This design was run with modified .lib files in place of the original ASAP7 PDK's. Gate delays, capacitances and power were changed (see the excerpt below), so these are not the results of the original ASAP7. The PDK's .lef, .gds and wire RC files are unchanged.

**src/rtl/unidade_busca.sv**
```systemverilog
// unidade_busca: instruction fetch unit, the writer side of fila_de_instrucoes.
// It reads 16-bit instructions from a synchronous instruction memory at Pc and
// pushes them into the queue under Full back-pressure. It stops at a HALT opcode.
// Optional feature: define UNIDADE_BUSCA_PREFETCH_EN to issue the next read in
// the same cycle as a push (1 instruction/cycle instead of 1 per 2 cycles).

module unidade_busca #(
    parameter int unsigned           ADDR_WIDTH  = 8,
    parameter logic [ADDR_WIDTH-1:0] START_ADDR  = '0,
    parameter logic [2:0]            HALT_OPCODE = 3'b111
) (
    input  logic                  Clock,
    input  logic                  Reset,
    output logic                  Mem_Rd,
    output logic [ADDR_WIDTH-1:0] Mem_Addr,
    input  logic [15:0]           Mem_Data,
    input  logic                  Full,
    output logic                  Push,
    output logic [15:0]           Instrucao_Buscada,
    output logic [ADDR_WIDTH-1:0] Pc,
    output logic                  Halted
);

    typedef enum logic [1:0] {
        StFetch,
        StCapture,
        StStall,
        StDone
    } state_e;

    state_e                  state_q, state_d;
    logic [ADDR_WIDTH-1:0]   pc_q, pc_d;
    logic [15:0]             hold_q, hold_d;

    logic                    is_halt;
    logic [ADDR_WIDTH-1:0]   pc_inc;

    // Memory data is only meaningful in CAPTURE; the decode is qualified there.
    assign is_halt = (Mem_Data[15:13] == HALT_OPCODE);
    // Natural wrap modulo 2^ADDR_WIDTH.
    assign pc_inc  = pc_q + ADDR_WIDTH'(1);

    assign Pc = pc_q;

    // State, program counter and stalled-instruction register; synchronous reset.
    always_ff @(posedge Clock) begin
        if (!Reset) begin
            state_q <= StFetch;
            pc_q    <= START_ADDR;
            hold_q  <= '0;
        end else begin
            state_q <= state_d;
            pc_q    <= pc_d;
            hold_q  <= hold_d;
        end
    end

    // Next-state and outputs; Push is combinational on Full so it can never fire while full.
    always_comb begin
        state_d           = state_q;
        pc_d              = pc_q;
        hold_d            = hold_q;
        Mem_Rd            = 1'b0;
        Mem_Addr          = pc_q;
        Push              = 1'b0;
        Instrucao_Buscada = '0;
        Halted            = 1'b0;

        unique case (state_q)
            StFetch: begin
                Mem_Rd  = 1'b1;
                state_d = StCapture;
            end

            StCapture: begin
                if (is_halt) begin
                    // HALT is consumed here and never reaches the queue.
                    state_d = StDone;
                end else if (!Full) begin
                    Push              = 1'b1;
                    Instrucao_Buscada = Mem_Data;
                    pc_d              = pc_inc;
`ifdef UNIDADE_BUSCA_PREFETCH_EN
                    // Overlap the next read with this push to remove the FETCH bubble.
                    Mem_Rd   = 1'b1;
                    Mem_Addr = pc_inc;
                    state_d  = StCapture;
`else
                    state_d  = StFetch;
`endif
                end else begin
                    // Memory data is only valid this cycle, so park it until the queue drains.
                    hold_d  = Mem_Data;
                    state_d = StStall;
                end
            end

            StStall: begin
                Instrucao_Buscada = hold_q;
                Push              = !Full;
                if (!Full) begin
                    pc_d    = pc_inc;
                    state_d = StFetch;
                end
            end

            StDone: begin
                Halted = 1'b1;
            end

            default: begin
                state_d = StFetch;
            end
        endcase
    end

endmodule
```
**config.mk**
```make
export PLATFORM = asap7
export DESIGN_NAME = unidade_busca
export DESIGN_NICKNAME = d
export VERILOG_FILES = /design/src/rtl/unidade_busca.sv
export SDC_FILE = /design/constraint.sdc
export NUM_CORES = 1
export LEC_CHECK = 0
export BUFFER_PORTS_ARGS = -buffer_cell BUFx2_ASAP7_75t_R
export CELL_PAD_IN_SITES_DETAIL_PLACEMENT = 1
export CELL_PAD_IN_SITES_GLOBAL_PLACEMENT = 2
export CORE_MARGIN = 0.75
export CORE_UTILIZATION = 28
export CORNER = WC
export CTS_CLUSTER_DIAMETER = 15
export DETAILED_ROUTE_END_ITERATION = 10
export GPL_TIMING_DRIVEN = 0
export PLACE_DENSITY_LB_ADDON = 0.1
export SYNTH_ARGS = -nofsm -noshare
export SYNTH_HDL_FRONTEND = slang
export SYNTH_SLANG_ARGS = --single-unit
export WC_NLDM_LIB_FILES = /design/modified/asap7sc7p5t_AO_RVT_SS_nldm_211120.lib /design/modified/asap7sc7p5t_INVBUF_RVT_SS_nldm_220122.lib /design/modified/asap7sc7p5t_OA_RVT_SS_nldm_211120.lib /design/modified/asap7sc7p5t_SIMPLE_RVT_SS_nldm_211120.lib /design/modified/asap7sc7p5t_SEQ_RVT_SS_nldm_220123.lib
```
**constraint.sdc**
```tcl
# times in ps, capacitances in fF
create_clock -name Clock -period 510 [get_ports Clock]
set_input_delay 76.5 -clock Clock [delete_from_list [all_inputs] [get_ports Clock]]
set_output_delay 76.5 -clock Clock [all_outputs]
set_load 5 [all_outputs]
```
**asap7_excerpts/config.mk**
```make
# From asap7/config.mk (excerpt)
# The design's config.mk overrides what is set with ?=.
export DONT_USE_CELLS          = *x1p*_ASAP7* *xp*_ASAP7*
export DONT_USE_CELLS          += SDF* ICG*
export IO_PLACER_H             ?= M4
export IO_PLACER_V             ?= M5
export MIN_ROUTING_LAYER       ?= M2
export MIN_CLK_ROUTING_LAYER   ?= M4
export MAX_ROUTING_LAYER       ?= M7
```
**asap7_excerpts/tech.lef**
```lef
# From asap7/lef/asap7_tech_1x_201209.lef (excerpt)
LAYER M1
  TYPE ROUTING ;
  DIRECTION VERTICAL ;
  PITCH 0.036 ;
  WIDTH 0.018 ;
END M1
LAYER M2
  TYPE ROUTING ;
  DIRECTION HORIZONTAL ;
  WIDTH 0.018 ;
  PITCH 0.045 0.036 ;
END M2
LAYER M3
  TYPE ROUTING ;
  DIRECTION VERTICAL ;
  PITCH 0.036 ;
  WIDTH 0.018 ;
END M3
LAYER M4
  TYPE ROUTING ;
  DIRECTION HORIZONTAL ;
  PITCH 0.048 ;
  WIDTH 0.024 ;
END M4
LAYER M5
  TYPE ROUTING ;
  DIRECTION VERTICAL ;
  PITCH 0.048 ;
  WIDTH 0.024 ;
END M5
LAYER M6
  TYPE ROUTING ;
  DIRECTION HORIZONTAL ;
  PITCH 0.064 ;
  WIDTH 0.032 ;
END M6
LAYER M7
  TYPE ROUTING ;
  DIRECTION VERTICAL ;
  PITCH 0.064 ;
  WIDTH 0.032 ;
  TYPE ROUTING ;
  DIRECTION VERTICAL ;
END M7
# From asap7/lef/asap7sc7p5t_28_R_1x_220121a.lef (excerpt)
SITE asap7sc7p5t
  CLASS CORE ;
  SIZE 0.054 BY 0.270 ;
END asap7sc7p5t
```
**asap7_excerpts/setRC.tcl**
```tcl
# From asap7/setRC.tcl (excerpt)
# Resistance in kohm and capacitance in fF, per um of wire. Final timing uses extracted values instead.
set_layer_rc -layer M2 -resistance 4.62311E-02 -capacitance 1.84542E-01
set_layer_rc -layer M3 -resistance 3.63251E-02 -capacitance 1.53955E-01
set_layer_rc -layer M4 -resistance 2.03083E-02 -capacitance 1.89434E-01
set_layer_rc -layer M5 -resistance 1.93005E-02 -capacitance 1.71593E-01
set_layer_rc -layer M6 -resistance 1.18619E-02 -capacitance 1.76146E-01
set_layer_rc -layer M7 -resistance 1.25311E-02 -capacitance 1.47030E-01
set_wire_rc -signal -resistance 3.23151E-02 -capacitance 1.73323E-01
set_wire_rc -clock -resistance 5.13971E-02 -capacitance 1.44549E-01
```
**asap7_excerpts/modified/cells.lib**
```liberty
/* Modified .lib (not the original ASAP7 values) */
/* An excerpt, not the whole library; the values are the modified ones that the flow read. It holds,
   for a selection of cell families, the type with the most instances after synthesis (run 1). Some
   cells of the worst setup path after layout (run 1) are included. Delay tables are given for some
   arcs of that path, cut to the rows and columns near its slews and loads. Where several tables fit
   an arc's edges, the slowest sets its delay; tables that set no delay on this path are left out.
   The other tables are samples, cut to their first index points. Units and nominal conditions, the
   same in each file, are given once. Other cells, attributes and tables are omitted. */
/* /design/modified/asap7sc7p5t_AO_RVT_SS_nldm_211120.lib (modified) */
library (asap7sc7p5t_AO_RVT_SS_nldm_211120) {
  delay_model : table_lookup;
  capacitive_load_unit (1,ff);
  leakage_power_unit : "1pW";
  time_unit : "1ps";
  voltage_unit : "1V";
  nom_voltage : 0.63;
  lu_table_template (delay_template_7x7_x1) {
    variable_1 : input_net_transition;
    variable_2 : total_output_net_capacitance;
  }
  cell (AO32x1_ASAP7_75t_R) {
    area : 0.11664;
    leakage_power () {
      value : 2131.54;
    }
    pin (Y) {
      direction : output;
      function : "(A1 * A2 * A3) + (B1 * B2)";
      timing () {
        related_pin : "B2";
        timing_sense : positive_unate;
        timing_type : combinational;
        when : "(A1 * A2 * !A3 * B1)";
        cell_rise (delay_template_7x7_x1) {
          index_1 ("20, 40");
          index_2 ("1.44, 2.88");
          values ( \
            "50.3124, 62.67", \
            "56.2008, 68.5766" \
          );
        }
      }
    }
    pin (A1) {
      direction : input;
      capacitance : 0.480987;
    }
    pin (A2) {
      direction : input;
      capacitance : 0.39434;
    }
    pin (A3) {
      direction : input;
      capacitance : 0.444089;
    }
    pin (B1) {
      direction : input;
      capacitance : 0.427854;
    }
    pin (B2) {
      direction : input;
      capacitance : 0.384287;
    }
  }
}
/* /design/modified/asap7sc7p5t_INVBUF_RVT_SS_nldm_220122.lib (modified) */
library (asap7sc7p5t_INVBUF_RVT_SS_nldm_211120) {
  lu_table_template (delay_template_7x7_x1) {
    variable_1 : input_net_transition;
    variable_2 : total_output_net_capacitance;
  }
  power_lut_template (power_template_7x7_x1) {
    variable_1 : input_transition_time;
    variable_2 : total_output_net_capacitance;
  }
  cell (BUFx2_ASAP7_75t_R) {
    area : 0.0729;
    leakage_power () {
      value : 3432.34;
    }
    pin (Y) {
      direction : output;
      function : "A";
      internal_power () {
        related_pin : "A";
        rise_power (power_template_7x7_x1) {
          index_1 ("5, 10");
          index_2 ("1.44, 2.88");
          values ( \
            "0.168429, 0.1761", \
            "0.1661, 0.173515" \
          );
        }
      }
    }
    pin (A) {
      direction : input;
      capacitance : 0.56728;
    }
  }
  cell (BUFx6f_ASAP7_75t_R) {
    area : 0.1458;
    pin (Y) {
      direction : output;
      function : "A";
      timing () {
        related_pin : "A";
        timing_sense : positive_unate;
        timing_type : combinational;
        cell_rise (delay_template_7x7_x1) {
          index_1 ("40, 80");
          index_2 ("2.88, 5.76, 11.52");
          values ( \
            "46.7314, 52.0686, 61.7348", \
            "60.0074, 65.6227, 75.4262" \
          );
        }
      }
    }
    pin (A) {
      direction : input;
      capacitance : 1.25355;
    }
  }
  cell (INVx1_ASAP7_75t_R) {
    area : 0.04374;
    leakage_power () {
      value : 1096.09;
    }
    pin (Y) {
      direction : output;
      function : "!A";
      timing () {
        related_pin : "A";
        timing_sense : negative_unate;
        timing_type : combinational;
        cell_rise (delay_template_7x7_x1) {
          index_1 ("5, 10, 20");
          index_2 ("0.72, 1.44, 2.88");
          values ( \
            "11.6252, 17.1093, 27.9381", \
            "13.6954, 19.2174, 30.0586", \
            "17.7957, 23.4337, 34.2993" \
          );
        }
      }
    }
    pin (A) {
      direction : input;
      capacitance : 0.654006;
    }
  }
}
/* /design/modified/asap7sc7p5t_OA_RVT_SS_nldm_211120.lib (modified) */
library (asap7sc7p5t_OA_RVT_SS_nldm_211120) {
  lu_table_template (delay_template_7x7_x1) {
    variable_1 : input_net_transition;
    variable_2 : total_output_net_capacitance;
  }
  power_lut_template (power_template_7x7_x1) {
    variable_1 : input_transition_time;
    variable_2 : total_output_net_capacitance;
  }
  cell (OA211x2_ASAP7_75t_R) {
    area : 0.11664;
    leakage_power () {
      value : 3658.89;
    }
    pin (Y) {
      direction : output;
      function : "(A1 * B * C) + (A2 * B * C)";
      timing () {
        related_pin : "A1";
        timing_sense : positive_unate;
        timing_type : combinational;
        cell_rise (delay_template_7x7_x1) {
          index_1 ("5, 10, 20");
          index_2 ("1.44, 2.88, 5.76");
          values ( \
            "41.9956, 49.2378, 61.3607", \
            "43.5358, 50.7602, 62.8977", \
            "46.8228, 54.0683, 66.1846" \
          );
        }
      }
      internal_power () {
        related_pin : "C";
        when : "(!A1 * A2 * B)";
        rise_power (power_template_7x7_x1) {
          index_1 ("5, 10, 20");
          index_2 ("1.44, 2.88");
          values ( \
            "0.105269, 0.108028", \
            "0.104774, 0.107541", \
            "0.103902, 0.106889" \
          );
        }
      }
    }
    pin (A1) {
      direction : input;
      capacitance : 0.411791;
    }
    pin (A2) {
      direction : input;
      capacitance : 0.438077;
    }
    pin (B) {
      direction : input;
      capacitance : 0.332097;
    }
    pin (C) {
      direction : input;
      capacitance : 0.341392;
    }
  }
}
/* /design/modified/asap7sc7p5t_SIMPLE_RVT_SS_nldm_211120.lib (modified) */
library (asap7sc7p5t_SIMPLE_RVT_SS_nldm_211120) {
  lu_table_template (delay_template_7x7_x1) {
    variable_1 : input_net_transition;
    variable_2 : total_output_net_capacitance;
  }
  cell (AND3x1_ASAP7_75t_R) {
    area : 0.08748;
    leakage_power () {
      value : 2683.88;
    }
    pin (Y) {
      direction : output;
      function : "(A * B * C)";
      timing () {
        related_pin : "A";
        timing_sense : positive_unate;
        timing_type : combinational;
        cell_rise (delay_template_7x7_x1) {
          index_1 ("5, 10, 20");
          index_2 ("0.72, 1.44");
          values ( \
            "49.839, 58.9055", \
            "51.7203, 60.7333", \
            "56.0326, 65.0721" \
          );
        }
      }
    }
    pin (A) {
      direction : input;
      capacitance : 0.641942;
    }
    pin (B) {
      direction : input;
      capacitance : 0.598026;
    }
    pin (C) {
      direction : input;
      capacitance : 0.597101;
    }
  }
  cell (NAND2x1_ASAP7_75t_R) {
    area : 0.08748;
    leakage_power () {
      value : 1795.02;
    }
    pin (Y) {
      direction : output;
      function : "(!A) + (!B)";
      timing () {
        related_pin : "A";
        timing_sense : negative_unate;
        timing_type : combinational;
        cell_rise (delay_template_7x7_x1) {
          index_1 ("5, 10");
          index_2 ("0.72, 1.44");
          values ( \
            "16.3039, 21.4736", \
            "18.0948, 23.3089" \
          );
        }
      }
    }
    pin (A) {
      direction : input;
      capacitance : 0.739919;
    }
    pin (B) {
      direction : input;
      capacitance : 0.739555;
    }
  }
  cell (NOR2x1_ASAP7_75t_R) {
    area : 0.08748;
    leakage_power () {
      value : 2502.18;
    }
    pin (Y) {
      direction : output;
      function : "(!A * !B)";
    }
    pin (A) {
      direction : input;
      capacitance : 0.874391;
    }
    pin (B) {
      direction : input;
      capacitance : 0.888758;
    }
  }
  cell (NOR2x2_ASAP7_75t_R) {
    area : 0.1458;
    pin (Y) {
      direction : output;
      function : "(!A * !B)";
      timing () {
        related_pin : "A";
        timing_sense : negative_unate;
        timing_type : combinational;
        cell_rise (delay_template_7x7_x1) {
          index_1 ("40, 80");
          index_2 ("2.88, 5.76, 11.52");
          values ( \
            "30.2767, 41.141, 61.3561", \
            "36.9295, 50.1173, 72.6393" \
          );
        }
      }
    }
    pin (A) {
      direction : input;
      capacitance : 1.68342;
    }
    pin (B) {
      direction : input;
      capacitance : 1.79231;
    }
  }
  cell (OR3x1_ASAP7_75t_R) {
    area : 0.08748;
    leakage_power () {
      value : 1634.37;
    }
    pin (Y) {
      direction : output;
      function : "(A) + (B) + (C)";
      timing () {
        related_pin : "C";
        timing_sense : positive_unate;
        timing_type : combinational;
        cell_fall (delay_template_7x7_x1) {
          index_1 ("40, 80, 160, 320");
          index_2 ("0.72, 1.44, 2.88");
          values ( \
            "61.9523, 68.7901, 79.9471", \
            "69.2684, 76.3737, 87.8022", \
            "79.3048, 86.8982, 98.911", \
            "94.2197, 102.368, 115.144" \
          );
        }
      }
    }
    pin (A) {
      direction : input;
      capacitance : 0.571146;
    }
    pin (B) {
      direction : input;
      capacitance : 0.531339;
    }
    pin (C) {
      direction : input;
      capacitance : 0.531881;
    }
  }
  cell (XNOR2x1_ASAP7_75t_R) {
    area : 0.17496;
    leakage_power () {
      value : 6746.97;
    }
    pin (Y) {
      direction : output;
      function : "(A * B) + (!A * !B)";
      timing () {
        related_pin : "A";
        timing_sense : positive_unate;
        timing_type : combinational;
        when : "B";
        cell_rise (delay_template_7x7_x1) {
          index_1 ("5, 10");
          index_2 ("0.72, 1.44");
          values ( \
            "50.1773, 56.2233", \
            "52.728, 58.6336" \
          );
        }
      }
    }
    pin (A) {
      direction : input;
      capacitance : 1.07269;
    }
    pin (B) {
      direction : input;
      capacitance : 1.07948;
    }
  }
}
/* /design/modified/asap7sc7p5t_SEQ_RVT_SS_nldm_220123.lib (modified) */
library (asap7sc7p5t_SEQ_RVT_SS_nldm_220123) {
  lu_table_template (delay_template_7x7) {
    variable_1 : input_net_transition;
    variable_2 : total_output_net_capacitance;
  }
  power_lut_template (passive_power_template_7x1) {
    variable_1 : input_transition_time;
  }
  cell (DFFHQNx1_ASAP7_75t_R) {
    area : 0.2916;
    leakage_power () {
      value : 7146.5;
    }
    pin (QN) {
      direction : output;
      function : "IQN";
      timing () {
        related_pin : "CLK";
        timing_sense : non_unate;
        timing_type : rising_edge;
        cell_fall (delay_template_7x7) {
          index_1 ("80, 160");
          index_2 ("2.88, 5.76");
          values ( \
            "169.824, 198.405", \
            "192.202, 220.785" \
          );
        }
      }
    }
    pin (CLK) {
      direction : input;
      capacitance : 0.406441;
      internal_power () {
        when : "(!D * !QN)";
        fall_power (passive_power_template_7x1) {
          index_1 ("5, 10");
          values ( \
            "0.32945, 0.327915" \
          );
        }
      }
    }
    pin (D) {
      direction : input;
      capacitance : 0.477501;
    }
    ff (IQN,IQNN) {
      clocked_on : "CLK";
      next_state : "!D";
    }
  }
}
```
Results with the modified .lib:
-- Word-level counts from Yosys, hierarchy flattened
Index checks and enable logic that the tools add are counted.
Widths: inputs -> output; s select.
- flip-flop bits (word level): 26
- bits in latches: 0
- RAM bits: 0
- ROM bits: 0
- input bits: 19
- output and inout port bits: 35
- word-level logic and storage cells: 33
- memories: 0
- $add $sub $neg: 1
- multipliers: 0
- divide/modulo/power cells: 0
- $lt $le $gt $ge: 0
- eq/ne operators: 6
- shift-type cells: 0
- multiplexer cells: 15
- bitwise logic cells: 1
- reduce and logical (&&, ||, !) cells: 7
- operator list (cell ; number):
    $mux 16 ; 2
    $pmux 16 s2 ; 1
    $mux 8 ; 2
    $pmux 8 s2 ; 1
    $add 8x1->8 const B ; 1
    $mux 2 ; 3
    $pmux 2 s3 ; 1
    $eq 2x2->1 const B ; 2
    $mux 1 ; 4
    $ne 2x2->1 const B ; 2
    $reduce_and 2->1 ; 2
    $eq 3x3->1 const B ; 1
    $reduce_and 3->1 ; 1
    $reduce_bool 3->1 ; 1
    $eq 2x1->1 const B ; 1
    $logic_not 2->1 ; 1
    $pmux 1 s2 ; 1
    $reduce_bool 2->1 ; 1
    $logic_not 1->1 ; 1
    $not 1->1 ; 1

-- Depth between registers and ports, before layout
Gate-level depths: netlist (run 1).
- depth after elaboration: 4
- mapped depth: 6
- depth with buffers taken out: 4

-- Least setup slack after synthesis (run 1)
No wires, ideal clock.
- kind: register to output
- start: reg state_q[1]
- end: out Instrucao_Buscada[8]
- arrival time: 517.9 ps
- required time: 433.5 ps
- setup slack: -84.4 ps
- cell stages (with the launch flop): 7
- buffers on the path: 2
- cell sequence: DFFHQNx1 > INVx1 > OR3x1 > NOR2x1 > BUFx2 > AO32x1 > BUFx2
- word-level cells in the longest chain between the ends: 2
- elaborated cells on any way between the ends: 3
- classes of those cells: 2 x eq/ne; 1 x mux
- RTL lines (element ; RTL line ; text):
    from (decl) ; 31 ; state_e state_q, state_d;
    from (signal assigned) ; 48 ; state_q <= StFetch;
    from (signal assigned) ; 52 ; state_q <= state_d;
    $eq 2x2->1 or $eq 2x1->1 (tied branches) ; 69 ; unique case (state_q)
    $pmux 16 s2 * ; 69 ;
    to (decl) ; 19 ; output logic [15:0] Instrucao_Buscada,
Mark *: on every way between the ends. The rest lies on a longest branch, timed or not.

-- Worst setup path after layout (run 1)
- start: reg state_q[0]
- end: out Instrucao_Buscada[6]
The elaborated chain is that of the path after synthesis.

-- Cells and area after synthesis (run 1), for the excerpt's cell types
- cells by type (cell type ; number ; area of all instances (µm²)):
    BUFx2 ; 39 ; 2.843
    INVx1 ; 28 ; 1.225
    DFFHQNx1 ; 26 ; 7.582
    OA211x2 ; 18 ; 2.100
    AO32x1 ; 16 ; 1.866
    NAND2x1 ; 16 ; 1.400
    AND3x1 ; 4 ; 0.350
    OR3x1 ; 4 ; 0.350
    XNOR2x1 ; 3 ; 0.525
    NOR2x1 ; 2 ; 0.175
    other types (9) ; 33 ; 3.339
    total ; 189 ; 21.753

-- Worst setup path after layout (run 1), arc by arc
Loads are pin plus wire capacitance. Wire resistance can move a delay away from a plain table lookup.
- kind: register to output
- clock arrival at the launching flip-flop: 108.5 ps
- arc by arc (cell type ; arc ; edges ; input wire delay (ps) ; input slew (ps) ; fanout ; output load (fF) ; cell delay (ps) ; output arrival (ps)):
    DFFHQNx1 ; CLK -> QN ; rise -> fall ; 0.0 ; 89.9 ; 4 ; 3.46 ; 178.1 ; 286.6
    OR3x1 ; C -> Y ; fall -> fall ; 0.4 ; 92.2 ; 1 ; 1.95 ; 81.9 ; 369.0
    NOR2x2 ; A -> Y ; fall -> rise ; 0.2 ; 41.1 ; 8 ; 6.93 ; 45.1 ; 414.3
    BUFx6f ; A -> Y ; rise -> rise ; 0.7 ; 70.7 ; 5 ; 3.14 ; 57.3 ; 472.3
    AO32x1 ; B2 -> Y ; rise -> rise ; 0.3 ; 23.0 ; 1 ; 1.67 ; 53.1 ; 525.6
    BUFx6f ; A -> Y ; rise -> rise ; 0.2 ; 41.2 ; 1 ; 5.15 ; 51.1 ; 577.0
- arrival time: 577.4 ps
- required time: 433.5 ps
- setup slack: -143.9 ps

Results with the modified .lib:
==> flow_summary.yaml, run 1 <==
finish:
  regArea_um2: 7.58
  final_nets: 274
  drive_above_1_share_pct: 59.3
  fin_area_um2: 31.2
  n_fill_cell: 510
  area_delta_synth_final_pct: 43.4
  multi_input_area_um2: 9.16
  final_cell_mix: "BUFx2 (63), BUFx6f (30), DFFHQNx1 (26), INVx1 (26), BUFx3 (21)"
  instances_no_fill: 317
  post-route-util_pct: 41.0
  final_common_cell: "BUFx2"
  diodes: 0
clock_tree:
  cts_tree: "built"
  cts_root_buf: "BUFx2"
  clk_pin_slew_ps: 90
  htreeDepth: 1
  clock_latency_ps: 109
  cts_buffers: 3
  clockBufferDepth: 2
  clock_sinks: 26
floorplan:
  floorplan.initialDensity_pct: 28.6
  dieArea_um2: 106
  fp.dieH_um: 10.3
  coreArea_um2: 76.0
  io_pins: 54
  die_x_um: 10.3
  rows: 32
grt:
  grt_usage_pct: 6.10
  grt_pass1_vias: 1786
  grt_start_max_net_pins: 14
  grt_pass1_wl_um: 843
  overflow: 0
placed_design:
  placedCellCount: 306
  io_buffers: 53
  gp_congestion: 0.491
  place_area_um2: 27.8
  place_ws_ps: -157
  dp.final_hpwl_um: 363
synth:
  syn-instance-count: 189
  synth_comb_area_leader: "buffers and inverters"
  synth_compound_gate_area_share_pct: 23.7
  yosysSeqAreaShare_pct: 34.9
  ys_ff_latch: 26
  synth_nets: 208
  synthXorXnorAreaFrac_pct: 2.41
  synth.largest_area_cell: "DFFHQNx1"
  yosysTopAreaCellShare_pct: 34.9
  ys_warn_count: 1
  ys_types: 19
  synth_area_um2: 21.8
  syn_area_per_cell_um2: 0.115
  synth-simple-area-share_pct: 15.1
  synth_fa_ha_area_share_pct: 0
  synthTopCellsByArea: "DFFHQNx1 (35%), BUFx2 (13%), OA211x2 (9.7%)"
detailed_routing:
  vias: 1831
  avgRoutedWirePerCell_um: 1.68
  wirelength_um: 534
  routed_via_density: 5.78
  drcViolationCount: 0
  drtAntennaViolNets: 0
  drt-pass1-iter-count: 2
  drtIter0Drc: 29
timing:
  worstMarginPinSlew_ps: 124
  finalWorstPathRequiredPeriod_ps: 654
  finalHoldViolations: 0
  grt_setup_unrepaired: "true"
  tns_ps: -3823
  slew_headroom_pct: 61.2
  finalCritPeriodShare_pct: 128
  skew_ps: 10.2
  max_freq_ghz: 1.53
  drv_slew: 0
  finalSetupViolCount: 42
  setup_ws_ps: -144
min_path:
  hold_depth: 2
  hold_class: "input pin to flop"
setup_path:
  start_kind: "flop"
  cp.arrival_ps: 577
  critPathMaxFanout: 8
  rr_worst_depth: 6
  critPathKind: "flop to primary output"
  worstSetupEndpointType: "primary output"
  worst_ep_required_time_ps: 434
outcome:
  violations: "setup timing"
  status: "complete, but fails checks"
pwr:
  pwr-share-comb_pct: 45.5
  leakage_nw: 981
  internal-power_uw: 72.3
  power_density_mw_per_mm2: 3500
  vdd_ir_drop_max_mv: 1.37
  power_frac_seq_pct: 37.3
  switching_share_pct: 32.8
  clockPowerShare_pct: 17.3
  p_switching_uw: 35.7
flow_run:
  cap_violations: 0
-- stage by stage --
step | power (mW) | hold WS (ps)
floorplan | 0.0704 | 115
global placement | 0.0801 | 158
detailed placement | 0.0801 | 158
CTS | 0.109 | 1.24
global route | 0.113 | 23.4
finish | 0.109 | 26.3
-- metal layers --
layer / global-route usage [%] / wire length, um / vias up
M1: - / - / 728
M2: 13.3 / 223 / 984
M3: 12.3 / 257 / 87
M4: 2.32 / 33 / 32
M5: 1.48 / 19 / 0
M6: 0 / 0 / 0
M7: 0 / 0 / -
-- worst paths after layout --
kind / from / endpoint / slack (ps)
setup / recovery: state_q[0] / Instrucao_Buscada[6] / -144
hold / removal: Reset / Mem_Addr[3] / 26
setup reg to reg: state_q[0] / Mem_Addr[6] / -92
hold reg to reg: hold_q[6] / hold_q[6] / 163
-- synthesized netlist by cell type, drive strengths merged --
cell and number:
OR4 2, AND2 3, BUF 52, OAI21 5, AND3 4, OR5 3
DFFHQN 26, INV 28, OR3 4, AND4 1, AO32 16, XNOR2 3
OA21 6, OA211 18, NAND2 16, NOR2 2
-- registers in the layout (all words and copies together) (netlist names) --
name      flops
Mem_Addr      8
hold_q       16
state_q       2
-- power groups by stage --
| stage | Sequential, mW | Combinational (mW) | Clock (mW) |
|---|---|---|---|
| floorplan | 0.0420 | 0.0284 | 0 |
| global placement | 0.0424 | 0.0377 | 0 |
| detailed placement | 0.0423 | 0.0377 | 0 |
| CTS | 0.0407 | 0.0488 | 0.0197 |
| global route | 0.0410 | 0.0517 | 0.0207 |
| finish | 0.0406 | 0.0496 | 0.0188 |
-- timing repair --
action,in CTS,in global routing
gates cloned,3,0
setup buffers,18,7
resized for setup,85,9
pin swaps,17,8
hold buffers,3,1
setup endpoints to repair,51,50
endpoints found under the hold margin,3,1
-- cell families after synthesis --
family | count (synthesis)
buffers and inverters | 80
and+or+nand+nor | 35
xor gates and xnor gates | 3
DFF | 26
AOI/OAI and AO/OA | 45
-- layout make-up --
class / count / area share (%)
buffer: 28 / 8.65
clock buffer: 3 / 0.701
inverter: 28 / 4.02
multi-input combinational: 83 / 29.4
sequential: 26 / 24.3
tap: 64 / 5.98
timing repair buffer: 85 / 27.0
-- critical path, cell delays in order, from the launching register on --
cell	delay [ps]
DFFHQNx1	178
OR3x1	82
NOR2x2	45
BUFx6f	57
AO32x1	53
BUFx6f	51
Power figures use the tool's default switching activity.
==> run 2, diff against run 1 <==
- clock period: 510 -> 540 ps (I/O delays scaled with it)
Results with the modified .lib:
==> flow_summary.yaml, run 2 (synthesized netlist as in run 1, its figures left out) <==
outcome:
  status: "complete, but fails checks"
  violations: "setup timing"
setup_path:
  critPathMaxFanout: 8
  r2r-end: "Mem_Addr[6]"
  crit_end: "Instrucao_Buscada[6]"
  r2r_start: "state_q[0]"
  crit_path_start: "state_q[0]"
  rr_worst_depth: 6
  critPathKind: "flop to primary output"
  rrSetupSlack_ps: -71
  cp.arrival_ps: 578
  worstSetupEndpointType: "primary output"
  worst_ep_required_time_ps: 459
  start_kind: "flop"
pwr:
  vdd_ir_drop_max_mv: 0.905
  leakage_nw: 958
  power_density_mw_per_mm2: 3550
finish:
  final_common_cell: "BUFx2"
  area_delta_synth_final_pct: 42.2
  largest_reg_flops: 16
  n_fill_cell: 520
  final_nets: 273
  final_cell_mix: "BUFx2 (63), BUFx6f (30), DFFHQNx1 (26), INVx1 (26), BUFx3 (22)"
  largest_register: "hold_q"
  multi_input_area_um2: 9.17
  fin_area_um2: 30.9
  diodes: 0
  regArea_um2: 7.58
  drive_above_1_share_pct: 59.7
detailed_routing:
  drcViolationCount: 0
  drtIter0Drc: 36
  wirelength_um: 540
  avgRoutedWirePerCell_um: 1.70
  vias: 1779
  drt-pass1-iter-count: 2
  drtAntennaViolNets: 0
  routed_via_density: 5.61
timing:
  finalHoldViolations: 0
  skew_ps: 9.38
  worstMarginPinSlew_ps: 96.2
  slew_headroom_pct: 69.9
  setup_ws_ps: -119
  whs_ps: 24.7
  tns_ps: -3098
  drv_slew: 0
  finalWorstPathRequiredPeriod_ps: 659
  grt_setup_unrepaired: "true"
  finalSetupViolCount: 41
  finalCritPeriodShare_pct: 122
  max_freq_ghz: 1.52
clock_tree:
  cts_root_buf: "BUFx2"
  clockBufferDepth: 2
  clk_pin_slew_ps: 95
  cts_tree: "built"
  htreeDepth: 1
  cts_hold_buf: 0
  clock_sinks: 26
  cts_buffers: 3
  clock_latency_ps: 112
grt:
  grt_use_m4_pct: 2.10
  grt_pass1_vias: 1805
  grt_pass1_wl_um: 827
  overflow: 0
  grt_start_max_net_pins: 15
  gr-usage-m2_pct: 12.9
  grt_busiest_layer: "M2"
  grt_usage_pct: 6.03
  globalRoutem3Util_pct: 12.2
placed_design:
  gp_congestion: 0.489
  io_buffers: 53
  dp.final_hpwl_um: 366
  place_area_um2: 27.7
floorplan:
  coreArea_um2: 76.0
  dieArea_um2: 106
  die_x_um: 10.3
  rows: 32
  fp.dieH_um: 10.3
  io_pins: 54
  floorplan.initialDensity_pct: 28.6
min_path:
  hold_class: "input pin to flop"
flow_run:
  cap_violations: 0
-- run 2: cell count changes in the layout (fill, tap and decap cells not counted) --
cell,previous run,this run
BUFx12f,2,0
OR4x1,1,0
BUFx3,21,22
BUFx8,0,1
OR4x2,1,2
-- run 2: layer usage --
metal / wire length, um / vias up
M7: 0 / -
M6: 0 / 0
M5: 19 / 0
M4: 37 / 28
M3: 256 / 76
M2: 227 / 948
M1: - / 727
-- run 2: stage by stage --
step | utilization (%) | power, mW | cells | setup slack [ps]
3_3_place_gp | 36.4 | 0.0753 | 306 | -143
2_1_floorplan | - | 0.0661 | 189 | -14.2
6_report | 40.7 | 0.110 | 317 | -119
4_1_cts | 40.2 | 0.110 | 314 | -123
5_1_grt | 40.7 | 0.114 | 317 | -145
3_5_place_dp | 36.4 | 0.0753 | 306 | -141
-- run 2: layout make-up --
type	count	share of cell area, %
Multi-Input combinational cell	83	29.6
Timing Repair Buffer	79	25.2
Sequential cell	26	24.5
Buffer	33	9.28
Tap cell	64	6.03
Inverter	28	4.05
Clock buffer	4	1.27
-- run 2: how the worst min path moves through the flow --
stage / startpoint / cells after the start / slack (ps) / end
after global routing: Reset / 2 / 19 / Mem_Addr[3]
after CTS: Reset / 2 / 22 / Mem_Addr[3]
final: Reset / 2 / 25 / Mem_Addr[3]
after floorplan: Full / 2 / 119 / state_q[1]
after detailed placement: Mem_Addr[7] / 2 / 160 / Mem_Addr[7]
after global placement: Mem_Addr[7] / 2 / 156 / Mem_Addr[7]
-- run 2: timing repair --
action / in CTS / in global routing
setup buffers: 14 / 9
gates cloned: 3 / 2
resized for setup: 95 / 12
pin swaps: 14 / 9
endpoints found under the setup margin: 45 / 49
-- run 2: power breakdown --
group	leakage (nW)	total (mW)	internal (mW)	switching, mW
logic	791	0.0464	0.0262	0.0194
registers	156	0.0385	0.0362	0.00218
clock network	11.2	0.0250	0.0116	0.0134
-- run 2: critical path, cell delays in order, from the launching register on --
cell,delay [ps]
DFFHQNx1,177
OR3x1,82
NOR2x2,43
BUFx6f,58
AO32x1,52
BUFx6f,50
